<file path="src/rtl/matrix_pg_multi_pkg.sv">
// Shared types and constants for the cascaded 8x8 LED matrix pattern generator.
package matrix_pkg;

    localparam int ROWS = 8;
    localparam logic [3:0] DIGIT_BASE = 4'h1;

    typedef enum logic [1:0] {
        WAIT  = 2'd0,
        PACK  = 2'd1,
        DELAY = 2'd2
    } state_t;

    typedef enum logic [1:0] {
        SCROLL_L = 2'd0,
        SCROLL_R = 2'd1,
        BOUNCE   = 2'd2,
        BAR      = 2'd3
    } mode_t;

    // Digit-register address of a row in the driver device.
    function automatic logic [3:0] row_addr(input logic [2:0] row);
        return DIGIT_BASE + {1'b0, row};
    endfunction

endpackage

</file>
<file path="src/rtl/matrix_pg_multi_if.sv">
// Control and frame-data bundle between the frame consumer and the pattern generator.
interface matrix_pg_multi_if #(
    parameter int N_DEV   = 4,
    parameter int DELAY_W = 24
);
    import matrix_pkg::*;

    logic                               send_done;
    logic [1:0]                         mode;
    logic                               pause;
    logic [7:0]                         row_mask;
    logic [DELAY_W-1:0]                 frame_delay;
    logic                               en;
    logic                               busy;
    logic [ROWS-1:0][16*N_DEV-1:0]      data;

    modport master (
        output send_done, mode, pause, row_mask, frame_delay,
        input  en, busy, data
    );

    modport slave (
        input  send_done, mode, pause, row_mask, frame_delay,
        output en, busy, data
    );

endinterface

</file>
<file path="src/rtl/matrix_pg_multi_pattern_step.sv">
// Animation state: holds the lit pattern and advances it one step per advance pulse.
module matrix_pattern_step
    import matrix_pkg::*;
#(
    parameter int W = 32
) (
    input  logic         clk_9m,
    input  logic         rst_n,
    input  logic         advance_i,
    input  logic [1:0]   mode_i,
    input  logic         pause_i,
    output logic [W-1:0] pat_o
);
    localparam int POS_W = $clog2(W);

    logic [W-1:0]     pat_q, pat_d;
    logic [POS_W-1:0] pos_q, pos_d;
    logic             dir_up_q, dir_up_d;
    mode_t            mode_q, mode_d;
    logic [W-1:0]     therm_s;

    // Next animation state; a mode change reloads the initial pattern instead of stepping.
    always_comb begin
        pat_d    = pat_q;
        pos_d    = pos_q;
        dir_up_d = dir_up_q;
        mode_d   = mode_q;
        if (advance_i && !pause_i) begin
            if (mode_t'(mode_i) != mode_q) begin
                mode_d = mode_t'(mode_i);
                case (mode_t'(mode_i))
                    SCROLL_L: pat_d = {{(W-1){1'b0}}, 1'b1};
                    SCROLL_R: pat_d = {1'b1, {(W-1){1'b0}}};
                    BOUNCE: begin
                        pat_d    = {{(W-1){1'b0}}, 1'b1};
                        dir_up_d = 1'b1;
                    end
                    BAR:      pos_d = {POS_W{1'b0}};
                    default:  pat_d = pat_q;
                endcase
            end else begin
                case (mode_q)
                    SCROLL_L: pat_d = {pat_q[W-2:0], pat_q[W-1]};
                    SCROLL_R: pat_d = {pat_q[0], pat_q[W-1:1]};
                    BOUNCE: begin
                        // Turn around at the ends so the end bits are shown only once per pass.
                        if (dir_up_q) begin
                            if (pat_q[W-1]) begin
                                pat_d    = pat_q >> 1;
                                dir_up_d = 1'b0;
                            end else begin
                                pat_d = pat_q << 1;
                            end
                        end else begin
                            if (pat_q[0]) begin
                                pat_d    = pat_q << 1;
                                dir_up_d = 1'b1;
                            end else begin
                                pat_d = pat_q >> 1;
                            end
                        end
                    end
                    BAR: begin
                        if (pos_q == POS_W'(W-1)) begin
                            pos_d = {POS_W{1'b0}};
                        end else begin
                            pos_d = pos_q + POS_W'(1);
                        end
                    end
                    default: pat_d = pat_q;
                endcase
            end
        end else begin
            pat_d = pat_q;
        end
    end

    // Animation state registers.
    always_ff @(posedge clk_9m or negedge rst_n) begin
        if (!rst_n) begin
            pat_q    <= {{(W-1){1'b0}}, 1'b1};
            pos_q    <= {POS_W{1'b0}};
            dir_up_q <= 1'b1;
            mode_q   <= SCROLL_L;
        end else begin
            pat_q    <= pat_d;
            pos_q    <= pos_d;
            dir_up_q <= dir_up_d;
            mode_q   <= mode_d;
        end
    end

    // Bar display: pos+1 ones in the low bits.
    always_comb begin
        therm_s = {W{1'b0}};
        for (int i = 0; i < W; i++) begin
            therm_s[i] = (POS_W'(i) <= pos_q);
        end
    end

    assign pat_o = (mode_q == BAR) ? therm_s : pat_q;

endmodule

</file>
<file path="src/rtl/matrix_pg_multi.sv">
// Frame builder for a chain of 8x8 matrix drivers: packs one word per row, waits
// the frame delay, then pulses en; one animation step per send_done rising edge.
module matrix_pg_multi
    import matrix_pkg::*;
#(
    parameter int N_DEV   = 4,
    parameter int DELAY_W = 24
) (
    input  logic                clk_9m,
    input  logic                rst_n,
    matrix_pg_multi_if.slave    bus
);
    localparam int W      = 8 * N_DEV;
    localparam int WORD_W = 16 * N_DEV;

    state_t                         state_q, state_d;
    logic [2:0]                     row_q, row_d;
    logic [DELAY_W-1:0]             cnt_q, cnt_d;
    logic                           en_q, en_d;
    logic                           send_done_q;
    logic [ROWS-1:0][WORD_W-1:0]    data_q;
    logic [WORD_W-1:0]              word_s;
    logic [W-1:0]                   pat_s;
    logic                           rise_s;
    logic                           advance_s;

    assign rise_s = bus.send_done & ~send_done_q;

    matrix_pattern_step #(.W(W)) u_step (
        .clk_9m    (clk_9m),
        .rst_n     (rst_n),
        .advance_i (advance_s),
        .mode_i    (bus.mode),
        .pause_i   (bus.pause),
        .pat_o     (pat_s)
    );

    // Frame FSM next state; edges outside WAIT are dropped, not queued.
    always_comb begin
        state_d   = state_q;
        row_d     = row_q;
        cnt_d     = cnt_q;
        en_d      = 1'b0;
        advance_s = 1'b0;
        case (state_q)
            WAIT: begin
                if (rise_s) begin
                    advance_s = 1'b1;
                    state_d   = PACK;
                    row_d     = 3'd0;
                end else begin
                    state_d = WAIT;
                end
            end
            PACK: begin
                row_d = row_q + 3'd1;
                if (row_q == 3'd7) begin
                    state_d = DELAY;
                    cnt_d   = {DELAY_W{1'b0}};
                end else begin
                    state_d = PACK;
                end
            end
            DELAY: begin
                if (cnt_q == bus.frame_delay) begin
                    state_d = WAIT;
                    en_d    = 1'b1;
                end else begin
                    cnt_d = cnt_q + DELAY_W'(1);
                end
            end
            default: state_d = WAIT;
        endcase
    end

    // FSM, counters, en and edge-detect history.
    always_ff @(posedge clk_9m or negedge rst_n) begin
        if (!rst_n) begin
            state_q     <= PACK;
            row_q       <= 3'd0;
            cnt_q       <= {DELAY_W{1'b0}};
            en_q        <= 1'b0;
            send_done_q <= 1'b0;
        end else begin
            state_q     <= state_d;
            row_q       <= row_d;
            cnt_q       <= cnt_d;
            en_q        <= en_d;
            send_done_q <= bus.send_done;
        end
    end

    // Current row word: {0, digit address, gated byte} per device, device 0 at the LSB.
    always_comb begin
        word_s = {WORD_W{1'b0}};
        for (int d = 0; d < N_DEV; d++) begin
            word_s[16*d +: 16] = {4'h0, row_addr(row_q),
                                  bus.row_mask[row_q] ? pat_s[8*d +: 8] : 8'h00};
        end
    end

    // Row storage, written only while packing so the frame is stable otherwise.
    always_ff @(posedge clk_9m or negedge rst_n) begin
        if (!rst_n) begin
            data_q <= {(ROWS*WORD_W){1'b0}};
        end else if (state_q == PACK) begin
            data_q[row_q] <= word_s;
        end else begin
            data_q <= data_q;
        end
    end

    assign bus.en   = en_q;
    assign bus.busy = (state_q != WAIT);
    assign bus.data = data_q;

endmodule

</file>
<file path="src/flat_wrapper.sv">
// flat-port wrapper written by rule: the top's interface ports become plain ports
module matrix_pg_multi_flat import matrix_pkg::*;
#(
    parameter int N_DEV   = 4,
    parameter int DELAY_W = 24
)
  (clk_9m, rst_n, bus_send_done, bus_mode, bus_pause, bus_row_mask, bus_frame_delay, bus_en, bus_busy, bus_data);
  matrix_pg_multi_if #(.N_DEV(N_DEV), .DELAY_W(DELAY_W)) bus_i ();
  input  logic clk_9m;
  input  logic rst_n;
  input wire logic [$bits(bus_i.send_done)-1:0] bus_send_done;
  input wire logic [$bits(bus_i.mode)-1:0] bus_mode;
  input wire logic [$bits(bus_i.pause)-1:0] bus_pause;
  input wire logic [$bits(bus_i.row_mask)-1:0] bus_row_mask;
  input wire logic [$bits(bus_i.frame_delay)-1:0] bus_frame_delay;
  output wire logic [$bits(bus_i.en)-1:0] bus_en;
  output wire logic [$bits(bus_i.busy)-1:0] bus_busy;
  output wire logic [$bits(bus_i.data)-1:0] bus_data;
  assign bus_i.send_done = bus_send_done;
  assign bus_i.mode = bus_mode;
  assign bus_i.pause = bus_pause;
  assign bus_i.row_mask = bus_row_mask;
  assign bus_i.frame_delay = bus_frame_delay;
  assign bus_en = bus_i.en;
  assign bus_busy = bus_i.busy;
  assign bus_data = bus_i.data;
  matrix_pg_multi #(.N_DEV(N_DEV), .DELAY_W(DELAY_W)) u_core (.clk_9m(clk_9m), .rst_n(rst_n), .bus(bus_i));
endmodule
</file>
<file path="config.mk">
export PLATFORM = ihp-sg13g2
export DESIGN_NAME = matrix_pg_multi_flat
export DESIGN_NICKNAME = d
export VERILOG_FILES = /design/src/rtl/matrix_pg_multi_pkg.sv /design/src/rtl/matrix_pg_multi_if.sv /design/src/rtl/matrix_pg_multi_pattern_step.sv /design/src/rtl/matrix_pg_multi.sv /design/src/flat_wrapper.sv
export SDC_FILE = /design/constraint.sdc
export NUM_CORES = 1
export LEC_CHECK = 0
export BUFFER_PORTS_ARGS = -buffer_cell sg13g2_buf_2
export CAP_MARGIN = 40
export CORE_ASPECT_RATIO = 1.5
export CORE_UTILIZATION = 45
export CTS_CLUSTER_SIZE = 6
export DETAILED_ROUTE_END_ITERATION = 10
export PLACE_DENSITY = 0.81
export SYNTH_ARGS = -nofsm -noshare
export SYNTH_HDL_FRONTEND = slang
export SYNTH_HIERARCHICAL = 1
export SYNTH_SLANG_ARGS = --single-unit
</file>
<file path="constraint.sdc">
create_clock -name clk_9m -period 1.9 [get_ports clk_9m]
set_clock_uncertainty 0.15 [all_clocks]
set_input_delay 0 -clock clk_9m [delete_from_list [all_inputs] [get_ports clk_9m]]
set_output_delay 0 -clock clk_9m [all_outputs]
set_load 0.005 [all_outputs]
</file>
# Word level (Yosys, flattened, before mapping)
# Index checks and enable logic that the tools add are counted.
[totals]
reg_bits = 583
out_inout_bits = 514
wordCells = 133
[op_classes]
n_addsub = 4
magnitude_cmp = 33
n_eq_ne = 19
n_mux = 39
bitwise = 2
n_reduce_logical = 19
[ops]
columns = ["op", "count"]
rows = [
  ["bitwise mux 512 bit", 1],
  ["demux 64 bit (select 3 bit)", 1],
  ["two-way mux 32 bit", 5],
  ["case mux 32 bit (3 select lines)", 1],
  ["<= comparator 5 bit (first input constant)", 16],
  ["two-way mux 64 bit", 1],
  ["case mux 32 bit (2 select lines)", 1],
  ["two-way mux 24 bit", 2],
  ["case mux 24 bit (2 select lines)", 1],
  ["<= comparator 4 x 5 -> 1 bit (first input constant)", 8],
  ["two-way mux 8 bit", 4],
  ["adder 24 x 1 -> 24 bit (second input constant)", 1],
  ["== test 24 bit", 1],
  ["<= comparator 3 x 5 -> 1 bit (first input constant)", 4],
  ["two-way mux 5 bit", 4],
  ["two-way mux 1 bit", 12],
  ["AND reduction 3 bit", 4],
  ["== test 2 bit (second input constant)", 5],
  ["<= comparator 2 x 5 -> 1 bit (first input constant)", 2],
  ["!= test 2 x 1 -> 1 bit (second input constant)", 5],
  ["nonzero test 2 bit", 5],
  ["== test 2 x 1 -> 1 bit (second input constant)", 3],
  ["zero test 2 bit", 3],
  ["case mux 2 bit (3 select lines)", 1],
  ["other kinds (22)", 25],
]

# Depth between registers and ports, before layout
# Gate-level depths: netlist of the first run.
[logic_depth]
depth_word = 6
ltp_mapped = 10
mapped_depth_nobuf = 7

# By module
# Netlist of the first run, hierarchy kept.
[by_module_without_submodules]
columns = ["module", "instances", "cells_each", "area_per_inst_um2", "seq_area_each_um2"]
rows = [
  ["matrix_pg_multi", 1, 1404, 24873.6, 15627.4],
  ["matrix_pattern_step", 1, 525, 6765.6, 1959.6],
]

# Worst setup path before layout of the first run
# Ideal clock, no wire load.
[synth_path]
kind = "reg2reg"
start = "register u_core.cnt_q[10]"
end = "register u_core.cnt_q[20]"
setup_time_ns = 0.126
t_arrival_ns = 1.169
setup_slack_ns = 0.456
path_stages_with_launch = 10
synth_period_minus_slack_ns = 1.444
cell_sequence = "dfrbpq_1 -> buf_16 -> xor2_1 -> nor4_2 -> nand4_1 -> o21ai_1 -> buf_4 -> buf_8 -> or3_2 -> nand3_1"
[synth_via]
elab_chain_cells = 3
[synth_rtl]
columns = ["item", "line", "rtl"]
rows = [
  ["from (decl)", "matrix_pg_multi.sv:18", "logic [DELAY_W-1:0] cnt_q, cnt_d;"],
  ["from (signal assigned)", "matrix_pg_multi.sv:81", "cnt_q <= {DELAY_W{1'b0}};"],
  ["from (signal assigned)", "matrix_pg_multi.sv:87", "cnt_q <= cnt_d;"],
  ["adder 24 x 1 -> 24 bit or == test 24 bit (tied branches)", "matrix_pg_multi.sv:69, matrix_pg_multi.sv:65", ""],
  ["two-way mux 24 bit or != test 2 bit (tied branches)", "n/a", ""],
  ["case mux 24 bit (2 select lines) or AND reduction 3 bit (tied branches)", "n/a", ""],
]
# Parallel ways exist; a longest one is shown, timed or not. The select of a mux whose other input is x is not followed.
# A chain may end at the register's enable or synchronous reset.

# Worst setup path after layout of the first run
[layout_path]
start = "register u_core.cnt_q[10]"
end = "register u_core.cnt_q[18]"
# The elaborated chain is that of the path after synthesis.

==> impl_metrics.tcl, run 1 <==
set metrics [dict create \
    status "finished with violations" \
    violations "fanout limit" \
    ant_nets 0 \
    p_int_uw 15900 \
    p_seq_share_pct 50.4 \
    synth.distinct_cells 41 \
    power.density_nw_per_um2 482 \
    portBuffers 423 \
    grt_setup_unrepaired "no" \
    clock_sinks 359 \
    grt_usage_pct 12.0 \
    path_cells "xor2_1, nor4_2, nand4_1, dlygate4sd3_1, or2_2, nand4_1, nand3_1" \
    finalCritPeriodShare_pct 94.6 \
    combinationalPowerShare_pct 3.2 \
    ys_ff_latch 359 \
    die_area_um2 90500 \
    maxCapViolations 0 \
    multi_input_area_um2 10700 \
    fin_tns_setup_ns 0 \
    vias 16100 \
    fillers 3519 \
    die_h_um 360 \
    coreArea_um2 69400 \
    setup_viol 0 \
    crit_family "simple AND/OR/NAND/NOR gates" \
    clockPowerShare_pct 46.4 \
    min_period_ns 1.80 \
    synthTopCellsByArea "dfrbpq_1, o21ai_1, nand2_1" \
    register_area_um2 17600 \
    worst-path-max-fanout 7 \
    gp_congestion 0.606 \
    total_power_uw 19000 \
    wl_per_cell_um 34.4 \
    worstMarginPinSlew_ns 0.347 \
    htreeDepth 4 \
    wl_mm 85.6 \
    synth_most_common_cell "nand2_1" \
    die_x_um 252 \
    max-vdd-ir-drop_v 0.0140 \
    worstSetupStartpointType "flip-flop" \
    final_layout_size_suffix_gt1_share_pct 22.9 \
    p_sw_uw 3110 \
    min_from "bus_frame_delay[11]" \
    crit_buf_inv 1 \
    viasPerCell 6.47 \
    tritoncts "done" \
    arrival_ns 1.83 \
    grt_start_max_net_pins 17 \
    netSwitchingFraction_pct 16.3 \
    drv_fanout 1 \
    cts_root_buf "buf_16" \
    slew_violations 0 \
    grt-ovfl-total 0 \
    slowest_delay_ns 0.47 \
    synth_area_per_cell_um2 16.4 \
    hold_path_end "u_core/cnt_q[1]$_DFFE_PN0P_" \
    grt_pass1_vias 15300 \
    firstDrtPassIters 5 \
    taps 0 \
    synthToLayoutAreaGrowth_pct 24.6 \
    cpMostUsedCell "nand4_1" \
    end_kind "flip-flop" \
    initial_utilization_pct 45.6 \
    slew_headroom_pct 86.2 \
    grt_pass1_wl_mm 123 \
    max_freq_mhz 556 \
    synth_cells 1929 \
    cp-startpoint "u_core/cnt_q[10]$_DFFE_PN0P_" \
    worstPathRequired_ns 1.94 \
    io_pins 552 \
    fp-row-count 85 \
    stdcell_area_um2 39400 \
    synth_top_area_share_pct 55.6 \
    dpl_cell_area_um2 35500 \
    dp_hpwl_mm 65.1 \
    r2r-end "u_core/cnt_q[18]$_DFFE_PN0P_" \
    clkTransAtPathRegs_ns 0.02 \
    drc 0 \
    finalHoldViolCount 0 \
    final_net_count 2524 \
    path_class "reg -> reg" \
    clkLatencyLatePin_ns 0.32 \
    cp_slowest_cell "dlygate4sd3_1" \
    clockBufferDepth 3 \
    path_depth 7 \
    synth-seq-area-share_pct 55.6 \
    yosys.area.top_type "dfrbpq_1" \
    timing.rr.start "u_core/cnt_q[10]$_DFFE_PN0P_" \
    syn_area_um2 31600 \
    worstHoldPathCells 7 \
    leakagePower_uw 2.21 \
    grt_antenna_before_repair 0 \
    antenna_cells 0 \
    drt_iter0_markers 1357 \
    ys.flop_type "dfrbpq_1" \
    cts_buffers 77 \
    synth_warnings 5 \
    netlist_top_cells_count "nand2_1, dfrbpq_1, o21ai_1" \
    ff2ff_path_depth 7 \
    min_path_type "in -> reg" \
    regToRegSetupSlack_ns 0.10 \
]
==> flip-flops by register name (all words and copies together), names as in the netlist <==
register and flops:
u_core/u_step/pat_q 32, u_core/bus.en 1, u_core/row_q 3, u_core/u_step/dir_up_q 1, u_core/cnt_q 24, u_core/u_step/pos_q 5
u_core/bus.data 288, u_core/send_done_q 1, u_core/u_step/mode_q 2, u_core/state_q 2
==> power groups by stage <==
| stage | clock network (uW) | registers (uW) | logic [uW] |
|---|---|---|---|
| 2_1_floorplan | 0 | 9620 | 397 |
| 3_3_place_gp | 0 | 9640 | 549 |
| 3_5_place_dp | 0 | 9640 | 575 |
| 4_1_cts | 8840 | 9580 | 590 |
| 5_1_grt | 9140 | 9590 | 671 |
| 6_report | 8820 | 9580 | 613 |
==> per-stage QoR <==
stage	hold WS (ns)	std cells	worst slack, ns	utilization, %
global route	0.00110	2489	0.00788	56.8
global placement	-0.0417	2394	0.219	51.2
detailed placement	-0.0394	2394	0.159	51.2
CTS	0.00728	2487	0.115	56.8
floorplan	-0.118	2056	0.456	-
finish	0.0410	2489	0.102	56.8
==> cell type report <==
cell class	count	share of cell area, %
repair buffers	723	16.0
tie cells	128	2.36
clock buffers	81	9.32
clock inverters	1	0.0138
inverters	40	0.552
multi-input cells	1157	27.2
flip-flops and latches	359	44.6
==> logic make-up after synthesis <==
family | count (synthesis) | share of synthesized area, %
AOI/OAI and AO/OA | 387 | 11.2
xor gates and xnor gates | 29 | 1.33
other | 1 | 0.0229
and+or+nand+nor | 704 | 19.0
buffers and inverters | 412 | 10.6
DFF | 359 | 55.6
muxes | 37 | 2.25
==> worst max path at each step <==
stage / slack [ns] / to
2_1_floorplan: 0.46 / u_core/cnt_q[20]$_DFFE_PN0P_
3_3_place_gp: 0.22 / u_core/bus.data[230]$_DFFE_PN0P_
3_5_place_dp: 0.16 / u_core/bus.data[358]$_DFFE_PN0P_
4_1_cts: 0.11 / u_core/cnt_q[18]$_DFFE_PN0P_
5_1_grt: 0.008 / u_core/cnt_q[18]$_DFFE_PN0P_
6_report: 0.10 / u_core/cnt_q[18]$_DFFE_PN0P_
==> layout by cell type, fill, tap and decap left out, types with 34 or more instances in the layout <==
master,instances
dfrbpq_1,359
buf_1,243
tielo,128
buf_16,81
and2_1,54
nor3_1,69
buf_2,453
o21ai_1,343
mux2_1,34
nand2_1,372
inv_1,41
==> tightest hold or removal path: stages <==
cell and delay, ns:
buf_2 0.06, xor2_1 0.07, nor4_1 0.05, nand2_1 0.09
o21ai_1 0.11, o21ai_1 0.05, nor3_1 0.04
==> what timing repair did <==
action,in CTS,in global routing
hold endpoints to repair,33,1
hold buffers,11,1
setup endpoints to repair,0,20
setup buffers,0,1
resized for setup,0,2
==> layer usage <==
metal	routed length (um)	track usage (%)	up-vias
Metal5	144	0	-
Metal4	5920	0.768	30
Metal3	37800	18.2	829
Metal2	41700	30.0	7725
Metal1	-	-	7519
(Power assumes the default switching activity.)
==> run 2, diff against run 1 <==
CTS_BUF_LIST = sg13g2_buf_16   (was unset)
SETUP_SLACK_MARGIN = 0.3   (was unset)
==> run 2 against run 1 <==
- the flow still finishes with violations (fanout limit)
- first-iteration DRC count shrank 0.66%
- worst setup slack better by 0.21 ns
- register-to-register slack improved by 0.21 ns
- die area unchanged
- combinational power is 5.9% higher
- final cell count grew 1.3%
- sequential power is essentially flat
- global-route usage about the same
- clock power barely moved
- maximum frequency is 14% higher
- count of clock-buffer cells in the layout did not move
- core utilization grew 0.82 points
- largest cell class unchanged
- largest power group unchanged
==> impl_metrics.tcl, run 2 (synthesis gave the netlist of run 1 again) <==
set metrics [dict create \
    status "finished with violations" \
    violations "fanout limit" \
    p_seq_share_pct 50.3 \
    max-vdd-ir-drop_v 0.0159 \
    grt_usage_pct 12.0 \
    final_cell_count_no_fill 2521 \
    grt_pass1_vias 15300 \
    end_kind "flip-flop" \
    clock_sinks 359 \
    dpl_cell_area_um2 35500 \
    min_period_ns 1.58 \
    vias 16300 \
    synthToLayoutAreaGrowth_pct 26.4 \
    maxCapViolations 0 \
    fin_tns_setup_ns 0 \
    htreeDepth 4 \
    pre_cts_slack_ns 0.159 \
    die_x_um 252 \
    max_freq_mhz 632 \
    grt_setup_unrepaired "yes" \
    io_pins 552 \
    portBuffers 423 \
    clockPowerShare_pct 46.3 \
    layout_commonest_cell "buf_2" \
    viasPerCell 6.46 \
    dp.cells 2394 \
    finalHoldViolCount 0 \
    clkTransAtPathRegs_ns 0.02 \
    slew_violations 0 \
    wl_per_cell_um 34.4 \
    grt_antenna_before_repair 0 \
    worstSetupStartpointType "flip-flop" \
    min_path_type "in -> reg" \
    slew_headroom_pct 88.9 \
    antenna_cells 0 \
    power.density_nw_per_um2 477 \
    cts_root_buf "buf_16" \
    taps 0 \
    stdcell_area_um2 40000 \
    worst_slack_ns 0.317 \
    p_sw_uw 3140 \
    largest_reg_flops 288 \
    drc 0 \
    netSwitchingFraction_pct 16.4 \
    die_h_um 360 \
    tritoncts "done" \
    path_class "reg -> reg" \
    register_area_um2 17600 \
    grt_start_max_net_pins 17 \
    worstPathRequired_ns 1.92 \
    dp_hpwl_mm 65.1 \
    clkLatencyLatePin_ns 0.32 \
    final_cell_mix "buf_2, nand2_1, dfrbpq_1" \
    combinationalPowerShare_pct 3.4 \
    clockBufferDepth 3 \
    fp-row-count 85 \
    grt-ovfl-total 0 \
    gp_congestion 0.606 \
    final_net_count 2556 \
    setup_viol 0 \
    die_area_um2 90500 \
    ant_nets 0 \
    p_int_uw 15900 \
    drv_fanout 1 \
    finalCritPeriodShare_pct 83.3 \
    final_layout_size_suffix_gt1_share_pct 26.0 \
    firstDrtPassIters 5 \
    worstMarginPinSlew_ns 0.278 \
    wl_mm 86.6 \
    multi_input_area_um2 10800 \
    initial_utilization_pct 45.6 \
    cts_buffers 77 \
    worst-path-max-fanout 8 \
    fillers 3460 \
    coreArea_um2 69400 \
    drt_iter0_markers 1348 \
    arrival_ns 1.61 \
    leakagePower_uw 2.19 \
    fin_hold_ws_ns 0.0768 \
    grt_pass1_wl_mm 124 \
]
-- run 2: layer usage --
metal | wire length, um | track usage (%)
Metal2 | 42800 | 30.2
Metal3 | 37900 | 18.2
Metal4 | 5900 | 0.787
Metal5 | 73 | 0
-- run 2: final cells by class --
type	count	share of cell area [%]
Multi-Input combinational cell	1157	27.1
Timing Repair Buffer	755	16.8
Inverter	40	0.544
Clock inverter	1	0.0136
Clock buffer	81	9.19
Sequential cell	359	44.0
Tie cell	128	2.32
-- run 2: critical path: stages, from the launching register on --
cell,delay (ns)
dfrbpq_2,0.21
mux4_1,0.21
mux2_2,0.19
buf_1,0.21
nand2_1,0.22
buf_4,0.15
o21ai_1,0.11
-- run 2: through the flow --
stage | util (%) | total power [uW]
2_1_floorplan | - | 10000
3_3_place_gp | 51.2 | 10200
3_5_place_dp | 51.2 | 10200
4_1_cts | 57.0 | 19000
5_1_grt | 57.6 | 19400
6_report | 57.6 | 19100
-- run 2: worst paths after layout --
kind | startpoint | endpoint | slack (ns) | depth (start not counted)
worst min-delay path | bus_frame_delay[1] | u_core/bus.en$_DFF_PN0_ | 0.08 | 7
worst max-delay path | u_core/row_q[2]$_DFFE_PN0P_ | u_core/bus.data[134]$_DFFE_PN0P_ | 0.32 | 6
max in group asynchronous | rst_n | u_core/bus.data[386]$_DFFE_PN0P_ | 0.57 | 5
worst max register to register | u_core/row_q[2]$_DFFE_PN0P_ | u_core/bus.data[134]$_DFFE_PN0P_ | 0.32 | 6
worst min register to register | u_core/bus.data[179]$_DFFE_PN0P_ | u_core/bus.data[179]$_DFFE_PN0P_ | 0.13 | 2
min in group asynchronous | rst_n | u_core/bus.data[390]$_DFFE_PN0P_ | 0.38 | 3
-- run 2: power by group through the flow --
stage                     sequential [uW]  combinational, uW  clock (uW)
after floorplan                      9620                397           0
after global placement               9640                549           0
after detailed placement             9640                575           0
after CTS                            9580                602        8840
after global routing                 9590                706        9140
final                                9590                649        8840
-- run 2: what timing repair did --
action | in CTS | in global routing
setup buffers | 6 | 24
hold buffers | 14 | 1
endpoints found under the hold margin | 34 | 1
endpoints found under the setup margin | 154 | 263
gates resized for setup | 18 | 76
pin swaps | 3 | 15
==> run 3, diff against run 2 <==
PLACE_DENSITY = 0.84   (was 0.81)
clock period = 1.3 ns   (was 1.9 ns; I/O delays follow)
==> run 3 against run 2 <==
- the run ends with fanout limit, setup timing unresolved
- via count up 14%
- register-to-register slack worse by 0.76 ns
- critical path depth up 2
- cell area up 14%
- largest power group unchanged
- maximum frequency down 9.2%
- largest cell class unchanged
- first-iteration DRC count up 43%
- highest routed layer unchanged
- sequential cell count unchanged
- core utilization up 8.2 points
==> impl_metrics.tcl, run 3 (synthesis gave the netlist of run 1 again) <==
set metrics [dict create \
    status "finished with violations" \
    violations "fanout limit, setup timing" \
    wl_metal3_mm 42.9 \
    antenna_cells 0 \
    grt_pass1_vias 17000 \
    routed.top_layer "Metal5" \
    initial_utilization_pct 45.6 \
    worst-path-max-fanout 3 \
    ant_nets 0 \
    stdcell_area_um2 45700 \
    max_freq_mhz 573 \
    drt_iter0_markers 1926 \
    io_pins 552 \
    fin_hold_ws_ns 0.0690 \
    wl_metal4_mm 13.5 \
    worstMarginPinSlew_ns 0.269 \
    layout_commonest_cell "buf_2" \
    largest_reg_flops 288 \
    cp-startpoint "u_core/cnt_q[4]$_DFFE_PN0P_" \
    coreArea_um2 69400 \
    cts_root_buf "buf_16" \
    htreeDepth 4 \
    metal2_length_mm 50.0 \
    grt_usage_pct 13.9 \
    portBuffers 423 \
    die_area_um2 90500 \
    dp_hpwl_mm 68.1 \
    final_cell_mix "buf_2, dfrbpq_1, o21ai_1" \
    tritoncts "done" \
    finalHoldViolCount 0 \
    setup_viol 312 \
    clkTransAtPathRegs_ns 0.03 \
    min_period_ns 1.74 \
    min_path_type "in -> reg" \
    cts_buffers 77 \
    finalCritPeriodShare_pct 134 \
    gp_congestion 0.592 \
    grt_setup_unrepaired "yes" \
    dpl_cell_area_um2 38300 \
    worst_slack_ns -0.444 \
    synthToLayoutAreaGrowth_pct 44.4 \
    leakagePower_uw 2.02 \
    timing.rr.start "u_core/cnt_q[4]$_DFFE_PN0P_" \
    grt_start_max_net_pins 17 \
    arrival_ns 1.77 \
    slew_violations 0 \
    grt_antenna_before_repair 0 \
    grt_pass1_wl_mm 142 \
    viasPerCell 6.79 \
    die_h_um 360 \
    maxCapViolations 0 \
    slew_headroom_pct 89.3 \
    firstDrtPassIters 7 \
    drv_fanout 1 \
    clkLatencyLatePin_ns 0.33 \
    max-vdd-ir-drop_v 0.0233 \
    vias 18600 \
    end_kind "flip-flop" \
    die_x_um 252 \
    min_from "bus_mode[0]" \
    clockBufferDepth 3 \
    wl_mm 107 \
    path_class "reg -> reg" \
    grt-ovfl-total 0 \
    taps 0 \
    final_net_count 2771 \
    drc 0 \
    worstSetupStartpointType "flip-flop" \
    worstPathRequired_ns 1.33 \
    final_layout_size_suffix_gt1_share_pct 33.9 \
    wl_per_cell_um 38.8 \
    fp-row-count 85 \
    power.density_nw_per_um2 626 \
    clock_sinks 359 \
]
run 3: changes by cell type in the layout (fill, tap and decap cells not counted), sizes merged:
cell	delta
dlygate4sd3	-5
buf	+218
inv	+9
dlygate4sd2	+2
run 3: cell type report:
| cell class | count | area [um^2] |
|---|---|---|
| Fill cell | 2846 | 23700 |
| Sequential cell | 359 | 17600 |
| Timing Repair Buffer | 970 | 11900 |
| Multi-Input combinational cell | 1157 | 11400 |
| Clock buffer | 81 | 3670 |
| Tie cell | 128 | 929 |
| Inverter | 40 | 230 |
| Clock inverter | 10 | 54.4 |
run 3: critical path, stage by stage, from the launching register on:
cell,delay [ns]
dfrbpq_1,0.19
xor2_1,0.14
nor4_2,0.23
nand4_1,0.22
buf_1,0.13
o21ai_1,0.16
buf_2,0.14
o21ai_1,0.13
a21oi_2,0.11
run 3: repair_timing:
item	in CTS	in global routing
setup buffers	83	47
resized for setup	164	89
endpoints found under the setup margin	357	553
hold buffers	11	1
hold endpoints to repair	47	18
pin swaps	50	41
gates cloned	0	0
run 3: per-stage QoR:
step	cells	power, uW	utilization [%]	setup WS [ns]	TNS, ns
after global routing	2745	29100	65.9	-0.537	-70.68
final	2745	28600	65.9	-0.444	-51.82
after detailed placement	2512	15100	55.1	-0.218	-18.15
after floorplan	2056	14700	-	-0.0836	-1.39
after global placement	2512	15100	55.1	-0.216	-10.22
after CTS	2697	28200	64.1	-0.250	-18.17
run 3: worst paths after layout:
path	end	slack, ns	depth (start not counted)
min in group asynchronous	u_core/bus.data[164]$_DFFE_PN0P_	0.30	4
max in group asynchronous	u_core/bus.data[340]$_DFFE_PN0P_	0.31	6
hold / removal	u_core/u_step/pos_q[1]$_DFFE_PN0P_	0.07	6
setup reg to reg	u_core/cnt_q[9]$_DFFE_PN0P_	-0.44	8
hold reg to reg	u_core/bus.data[167]$_DFFE_PN0P_	0.13	2
setup / recovery	u_core/cnt_q[9]$_DFFE_PN0P_	-0.44	8
run 3: report_power, final:
part	internal (uW)	total, uW	switching [uW]
clock network	9060	13100	4080
registers	13900	14000	81.4
logic	617	1460	845
total	23600	28600	5010
run 3: per-layer routing:
metal / vias up / GRT usage (%)
Metal3: 1584 / 19.9
Metal4: 42 / 1.63
Metal5: - / 0
Metal1: 8024 / -
Metal2: 8987 / 35.7
